[src/rtl/ocd_mem_dump_tx.sv]
// ocd_mem_dump_tx: reads a block of words over the OCD memory-read port and sends them as a checksummed 8N1 UART frame.
// Latency: TXD start bit one clock after start is accepted; each byte takes 10*BAUD_PERIOD clocks; a word read waits at most READ_TIMEOUT clocks.
// Backpressure: none. start is ignored while busy, and a missing read response is replaced by 32'hDEADBEEF with read_error set.
//
// Ports:
//   clk, reset_n            : clock and synchronous active-low reset
//   start/start_addr/word_count : dump request (accepted only when idle)
//   busy, done, read_error  : status (done is a one-cycle pulse; read_error is sticky per dump)
//   mem_read_enable/addr    : one-cycle read request; mem_enable_in/mem_word_in return the data
//   TXD, uart_tx_sel_dump   : registered serial output and TX mux select
//
// Frame: 5A [hdr] {word bytes LE}* csum. The csum is the 8-bit sum of every byte except 5A.
// Optional macro DUMP_ADDR_HEADER_EN adds a 6-byte header: start_addr as 32-bit LE, then word_count as 16-bit LE.
module ocd_mem_dump_tx #(
  parameter int BAUD_PERIOD  = 217,
  parameter int ADDR_WIDTH   = 14,
  parameter int XLEN         = 32,
  parameter int READ_TIMEOUT = 15
) (
  input  logic                  clk,
  input  logic                  reset_n,
  input  logic                  start,
  input  logic [ADDR_WIDTH-1:0] start_addr,
  input  logic [15:0]           word_count,
  output logic                  busy,
  output logic                  done,
  output logic                  read_error,
  output logic                  mem_read_enable,
  output logic [ADDR_WIDTH-1:0] mem_read_addr,
  input  logic                  mem_enable_in,
  input  logic [XLEN-1:0]       mem_word_in,
  output logic                  TXD,
  output logic                  uart_tx_sel_dump
);

  localparam int              BW        = $clog2(BAUD_PERIOD + 1);
  localparam logic [BW-1:0]   BAUD_LAST = BW'(BAUD_PERIOD - 1);
  localparam int              TW        = $clog2(READ_TIMEOUT + 1);
  localparam logic [TW-1:0]   WAIT_LAST = TW'(READ_TIMEOUT - 1);
  localparam logic [XLEN-1:0] DEAD_WORD = XLEN'(32'hDEADBEEF);

  typedef enum logic [2:0] {
    S_IDLE, S_SYNC, S_HDR, S_REQ, S_WAIT, S_SEND, S_CSUM, S_FIN
  } state_t;

  state_t                r_state, w_state_nxt;
  logic [ADDR_WIDTH-1:0] r_addr;
  logic [15:0]           r_remain;
  logic [XLEN-1:0]       r_word;
  logic [7:0]            r_csum;
  logic [2:0]            r_idx;
  logic                  r_act;
  logic                  r_txd;
  logic [8:0]            r_shift;
  logic [3:0]            r_bit;
  logic [BW-1:0]         r_baud;
  logic [TW-1:0]         r_wait;
  logic                  r_read_error;

  logic                  w_byte_done, w_last, w_timeout, w_load, w_nxt_tx;
  logic [2:0]            w_nxt_idx;
  logic [7:0]            w_nxt_byte;
  logic [XLEN-1:0]       w_word;
`ifdef DUMP_ADDR_HEADER_EN
  logic [47:0]           w_hdr;
  assign w_hdr = {r_remain, 32'(r_addr)};
`endif

  // Stop bit of the current byte ends on this clock.
  assign w_byte_done = r_act && (r_baud == BAUD_LAST) && (r_bit == 4'd9);
  assign w_timeout   = (r_state == S_WAIT) && !mem_enable_in && (r_wait == WAIT_LAST);
  // In WAIT the word is taken straight from the port so SEND can load byte 0 on the capture edge.
  assign w_word      = (r_state == S_WAIT) ? (mem_enable_in ? mem_word_in : DEAD_WORD) : r_word;

  always_comb begin
    case (r_state)
      S_HDR:   w_last = (r_idx == 3'd5);
      S_SEND:  w_last = (r_idx == 3'd3);
      default: w_last = 1'b1;
    endcase
  end

  // State register
  always_ff @(posedge clk) begin
    if (!reset_n) r_state <= S_IDLE;
    else          r_state <= w_state_nxt;
  end

  // Next-state logic
  always_comb begin
    w_state_nxt = r_state;
    case (r_state)
      S_IDLE: if (start) w_state_nxt = S_SYNC;
      S_SYNC: if (w_byte_done) begin
`ifdef DUMP_ADDR_HEADER_EN
        w_state_nxt = S_HDR;
`else
        w_state_nxt = (r_remain == 16'd0) ? S_CSUM : S_REQ;
`endif
      end
      S_HDR:  if (w_byte_done && w_last) w_state_nxt = (r_remain == 16'd0) ? S_CSUM : S_REQ;
      S_REQ:  w_state_nxt = S_WAIT;
      S_WAIT: if (mem_enable_in || w_timeout) w_state_nxt = S_SEND;
      S_SEND: if (w_byte_done && w_last) w_state_nxt = (r_remain == 16'd1) ? S_CSUM : S_REQ;
      S_CSUM: if (w_byte_done) w_state_nxt = S_FIN;
      S_FIN:  w_state_nxt = S_IDLE;
      default: w_state_nxt = S_IDLE;
    endcase
  end

  // Outputs
  always_comb begin
    busy             = (r_state != S_IDLE) && (r_state != S_FIN);
    uart_tx_sel_dump = busy;
    done             = (r_state == S_FIN);
    mem_read_enable  = (r_state == S_REQ);
  end
  assign mem_read_addr = r_addr;
  assign TXD           = r_txd;
  assign read_error    = r_read_error;

  // A new byte is loaded when entering a transmitting state, or straight after the stop bit
  // when the state still has bytes left, so bytes within a frame run back-to-back.
  assign w_nxt_tx  = (w_state_nxt == S_SYNC) || (w_state_nxt == S_HDR) ||
                     (w_state_nxt == S_SEND) || (w_state_nxt == S_CSUM);
  assign w_load    = w_nxt_tx && ((w_state_nxt != r_state) || (w_byte_done && !w_last));
  assign w_nxt_idx = (w_state_nxt != r_state) ? 3'd0 : r_idx + 3'd1;

  always_comb begin
    case (w_state_nxt)
      S_SYNC:  w_nxt_byte = 8'h5A;
`ifdef DUMP_ADDR_HEADER_EN
      S_HDR:   w_nxt_byte = w_hdr[8*w_nxt_idx +: 8];
`endif
      S_SEND:  w_nxt_byte = w_word[8*w_nxt_idx[1:0] +: 8];
      S_CSUM:  w_nxt_byte = r_csum;
      default: w_nxt_byte = 8'hFF;
    endcase
  end

  // Datapath and UART shifter
  always_ff @(posedge clk) begin
    if (!reset_n) begin
      r_addr       <= '0;
      r_remain     <= '0;
      r_word       <= '0;
      r_csum       <= '0;
      r_idx        <= '0;
      r_act        <= 1'b0;
      r_txd        <= 1'b1;
      r_shift      <= '1;
      r_bit        <= '0;
      r_baud       <= '0;
      r_wait       <= '0;
      r_read_error <= 1'b0;
    end else begin
      if (r_state == S_IDLE && start) begin
        r_addr       <= start_addr;
        r_remain     <= word_count;
        r_csum       <= '0;
        r_read_error <= 1'b0;
      end
      if (r_state == S_REQ)       r_wait <= '0;
      else if (r_state == S_WAIT) r_wait <= r_wait + 1'b1;
      if (r_state == S_WAIT && w_state_nxt == S_SEND) begin
        r_word <= w_word;
        if (w_timeout) r_read_error <= 1'b1;
      end
      if (r_state == S_SEND && w_byte_done && w_last) begin
        r_addr   <= r_addr + 1'b1;
        r_remain <= r_remain - 16'd1;
      end

      if (w_load) begin
        r_act   <= 1'b1;
        r_txd   <= 1'b0;
        r_shift <= {1'b1, w_nxt_byte};
        r_bit   <= '0;
        r_baud  <= '0;
        r_idx   <= w_nxt_idx;
        if (w_state_nxt == S_HDR || w_state_nxt == S_SEND) r_csum <= r_csum + w_nxt_byte;
      end else if (r_act) begin
        if (r_baud == BAUD_LAST) begin
          r_baud <= '0;
          if (r_bit == 4'd9) begin
            r_act <= 1'b0;
            r_txd <= 1'b1;
          end else begin
            // shift[8] is the stop bit, reaching TXD as the tenth bit
            r_txd   <= r_shift[0];
            r_shift <= {1'b1, r_shift[8:1]};
            r_bit   <= r_bit + 4'd1;
          end
        end else begin
          r_baud <= r_baud + 1'b1;
        end
      end
    end
  end

endmodule

[config.mk]
export PLATFORM = asap7
export DESIGN_NAME = ocd_mem_dump_tx
export DESIGN_NICKNAME = d
export VERILOG_FILES = /design/src/rtl/ocd_mem_dump_tx.sv
export SDC_FILE = /design/constraint.sdc
export NUM_CORES = 1
export LEC_CHECK = 0
export BUFFER_PORTS_ARGS = -buffer_cell BUFx3_ASAP7_75t_R
export CAP_MARGIN = 10
export CORE_MARGIN = 1
export CORE_UTILIZATION = 47
export CORNER = BC
export DETAILED_ROUTE_END_ITERATION = 16
export GPL_ROUTABILITY_DRIVEN = 0
export PLACE_DENSITY = 0.67
export SLEW_MARGIN = 0
export SYNTH_ARGS = -nofsm -noshare
export SYNTH_HDL_FRONTEND = slang
export SYNTH_SLANG_ARGS = --single-unit
[constraint.sdc]
# times in ps, capacitances in fF
create_clock -name clk -period 1020 [get_ports clk]
set_clock_uncertainty 15 [all_clocks]
set_input_delay 153 -clock clk [delete_from_list [all_inputs] [get_ports clk]]
set_output_delay 153 -clock clk [all_outputs]
set_load 1 [all_outputs]
==> metrics.txt <==
area grow syn2layout=9.38%; hold buffers post-CTS=0; Synth Register Bits=103; Slew headroom=32.4%; clock-pin slew on the worst setup and hold paths=24 ps; Worst Path Arrival=719 ps; WL per Instance=2.23 um; DP Worst Slack=287 ps; crit-path max FO=44; most common cell after layout, fill and taps aside=DFFHQNx1; Crit path largest cell delay=118 ps; status=finished clean; M4 routed WL=173 um; largest family of logic cells by synthesized area=compound AO/OA/AOI/OAI gates; Max Slew Vio Count=0; most frequent cells in the layout=DFFHQNx1, BUFx3, INVx1; top_reg_cell synth=DFFHQNx1; XOR/XNOR Fraction of Synth Area=2.02%; critical path cell sequence=INVx2, AND3x1, AND2x2, NOR2x1, OA211x2, AOI21x1, AND5x1, AO211x2, AO21x1, INVx1, FAx1, AND2x2, AO221x1, AO21x1, AO21x1, MAJx2, XNOR2x1, OA211x2; grt ovf=0; Seq/Total Area, Yosys=31.3%; CTS sink cnt=103; Hold Violations, Final=0; critical path launch point type=flip-flop; Pleak=64.5 nW; die area=266 um^2; Critical Path RT=1048 ps; Clk pwr share=31.5%; multi-input logic area=58.2 um^2; core area=200 um^2; Die X=16.3 um; maxcap violations=0; synthesized area=96.1 um^2; GRT Total Usage=9.38%; register area=30.0 um^2; Seq pwr share=49.2%; TritonCTS Buffers=9; post-CTS setup buffer count=0; Crit. End Element=flip-flop; pwr dens=3180 nW/um^2; hold_ws=24.6 ps; crit share post-route=67.7%; Cell Rows=52; switching share of total power=29.0%; Worst path most repeated cell=AO21x1; complex-gate fraction of the synthesized area=34.7%; DRC=0; filler instances=1077; Worst Tran Pin Value=216 ps; NetSw=0.0000968 W; Hold Path Class=reg2reg; Initial Util=48.0%; Gate power share=19.2%; final setup TNS=0 ps; CP max stage cell=NOR2x1; first-pass GRT wire length=3310 um; chip height=16.3 um; final worst slack=329 ps; Finish-stage setup viols=0; Setup CP Type=reg2reg; TritonRoute pass-1 iters=4; n_diodes=0; CTS tree=built; length of routed wiring on M2=825 um; Mapped Cells=778; largest net degree at the start of global routing=67; IO Port Bufs=85; share of cells above drive strength 1=33.7%; Layout Nets=893; vias in the first global route=6951; I/O pin count=86; Routed Antenna Nets=0; DR WL M3=1020 um; Cell variety after synth=46; internal power=0.000237 W; H-tree levels=3; max frequency=1.45 GHz; Skew-Pair Late Insertion Delay=54 ps; Synthesized Nets=845; Simple-Gate Fraction of Synth Area=23.3%; largest buffer count on any clock path=2; Via-to-Cell Ratio=8.01; vias=7492; YS warnings=1; share of flip-flops with an asynchronous set or reset=0%; total routed wirelength=2080 um; post-DP HPWL=1470 um; Iteration-0 DRC Markers=303; setup repair after global routing missed its margin=false; synthesized area per cell=0.124 um^2; post_cts resized=0; min Tclk post-route=691 ps; VDD IR max=1.20 mV; Clock Tree Root=BUFx4; post-synthesis adder-cell area fraction=0.485%
worst paths after layout:
kind,startpoint,endpoint,slack (ps),cells past startpoint
setup / recovery,r_state[2],r_csum[6],329,18
hold / removal,r_word[9],r_word[9],25,1
setup reg to reg,r_state[2],r_csum[6],329,18
hold reg to reg,r_word[9],r_word[9],25,1
state kept, by name, indices dropped and copies added, names as in the netlist:
name and cells:
r_state 3, r_baud 8, r_bit 4, r_word 32
mem_read_addr 14, r_act 1, r_wait 4, r_idx 3
TXD 1, r_shift 8, r_remain 16, r_csum 8
read_error 1
worst max-delay path, delay by kind of cell (launching register included):
| family | cells | cell delay [ps] |
|---|---|---|
| simple gates | 5 | 286 |
| compound gates | 8 | 220 |
| flops | 1 | 55 |
| fa+ha+maj | 2 | 45 |
| buf+inv | 2 | 35 |
| xor+xnor | 1 | 15 |
kinds of logic (layout without fill, tap and decap cells):
logic type	Yosys count	count (layout)
adder cells (fa/ha/maj)	3	3
XOR/XNOR	12	12
flip-flops	103	103
AO/OA/AOI/OAI	279	279
AND/OR/NAND/NOR	243	243
buffers and inverters	138	191
metrics by stage:
stage                     cell area [um^2]  utilization, %  power, W  cells
final                                  105            52.5  0.000334    935
after CTS                              105            52.5  0.000335    935
after detailed placement               103            51.3  0.000234    919
after floorplan                       96.1               -  0.000220    778
after global placement                 103            51.3  0.000234    919
after global routing                   105            52.5  0.000342    935
synth_stat cells (all sizes together), types with 2 or more instances:
cell type / count / area, um^2
OR3: 26 / 2.29
AOI221: 22 / 4.49
OR4: 8 / 0.816
OA211: 20 / 2.33
AND2: 44 / 3.85
AO32: 26 / 3.03
XOR2: 7 / 1.12
AND4: 13 / 1.33
AOI21: 20 / 2.33
AND3: 54 / 4.72
AO221: 18 / 2.64
AND5: 5 / 0.583
BUF: 50 / 3.98
AO211: 2 / 0.467
NAND2: 31 / 2.77
OR5: 4 / 0.467
DFFHQN: 103 / 30.0
MAJ: 2 / 0.262
NOR2: 37 / 3.24
AOI211: 9 / 1.57
NOR3: 4 / 0.773
OAI21: 4 / 0.467
AO22: 18 / 2.36
AO21: 65 / 5.70
OA21: 70 / 7.14
XNOR2: 5 / 0.816
OR2: 16 / 1.40
INV: 88 / 3.92
power by group through the flow:
| stage | Sequential, W | Clock, W | Combinational (W) |
|---|---|---|---|
| floorplan | 0.000168 | 0 | 0.0000526 |
| global route | 0.000165 | 0.000111 | 0.0000667 |
| detailed placement | 0.000170 | 0 | 0.0000638 |
| global placement | 0.000170 | 0 | 0.0000636 |
| finish | 0.000164 | 0.000105 | 0.0000642 |
| CTS | 0.000164 | 0.000106 | 0.0000640 |
routing by layer:
layer / GRT usage (%) / share of wire, %
M2: 21.9 / 40
M3: 18.8 / 49
M4: 2.73 / 8.3
M5: 2.12 / 2.8
M6: 0 / 0
M7: 0 / 0
area by class of cell:
| type | count | share of cell area, % |
|---|---|---|
| Multi-Input combinational cell | 537 | 55.3 |
| Sequential cell | 103 | 28.6 |
| Timing Repair Buffer | 87 | 7.24 |
| Inverter | 88 | 3.73 |
| Tap cell | 104 | 2.88 |
| Clock buffer | 11 | 1.51 |
| Clock inverter | 5 | 0.721 |
Note: power is estimated with default switching activity, not from simulation.
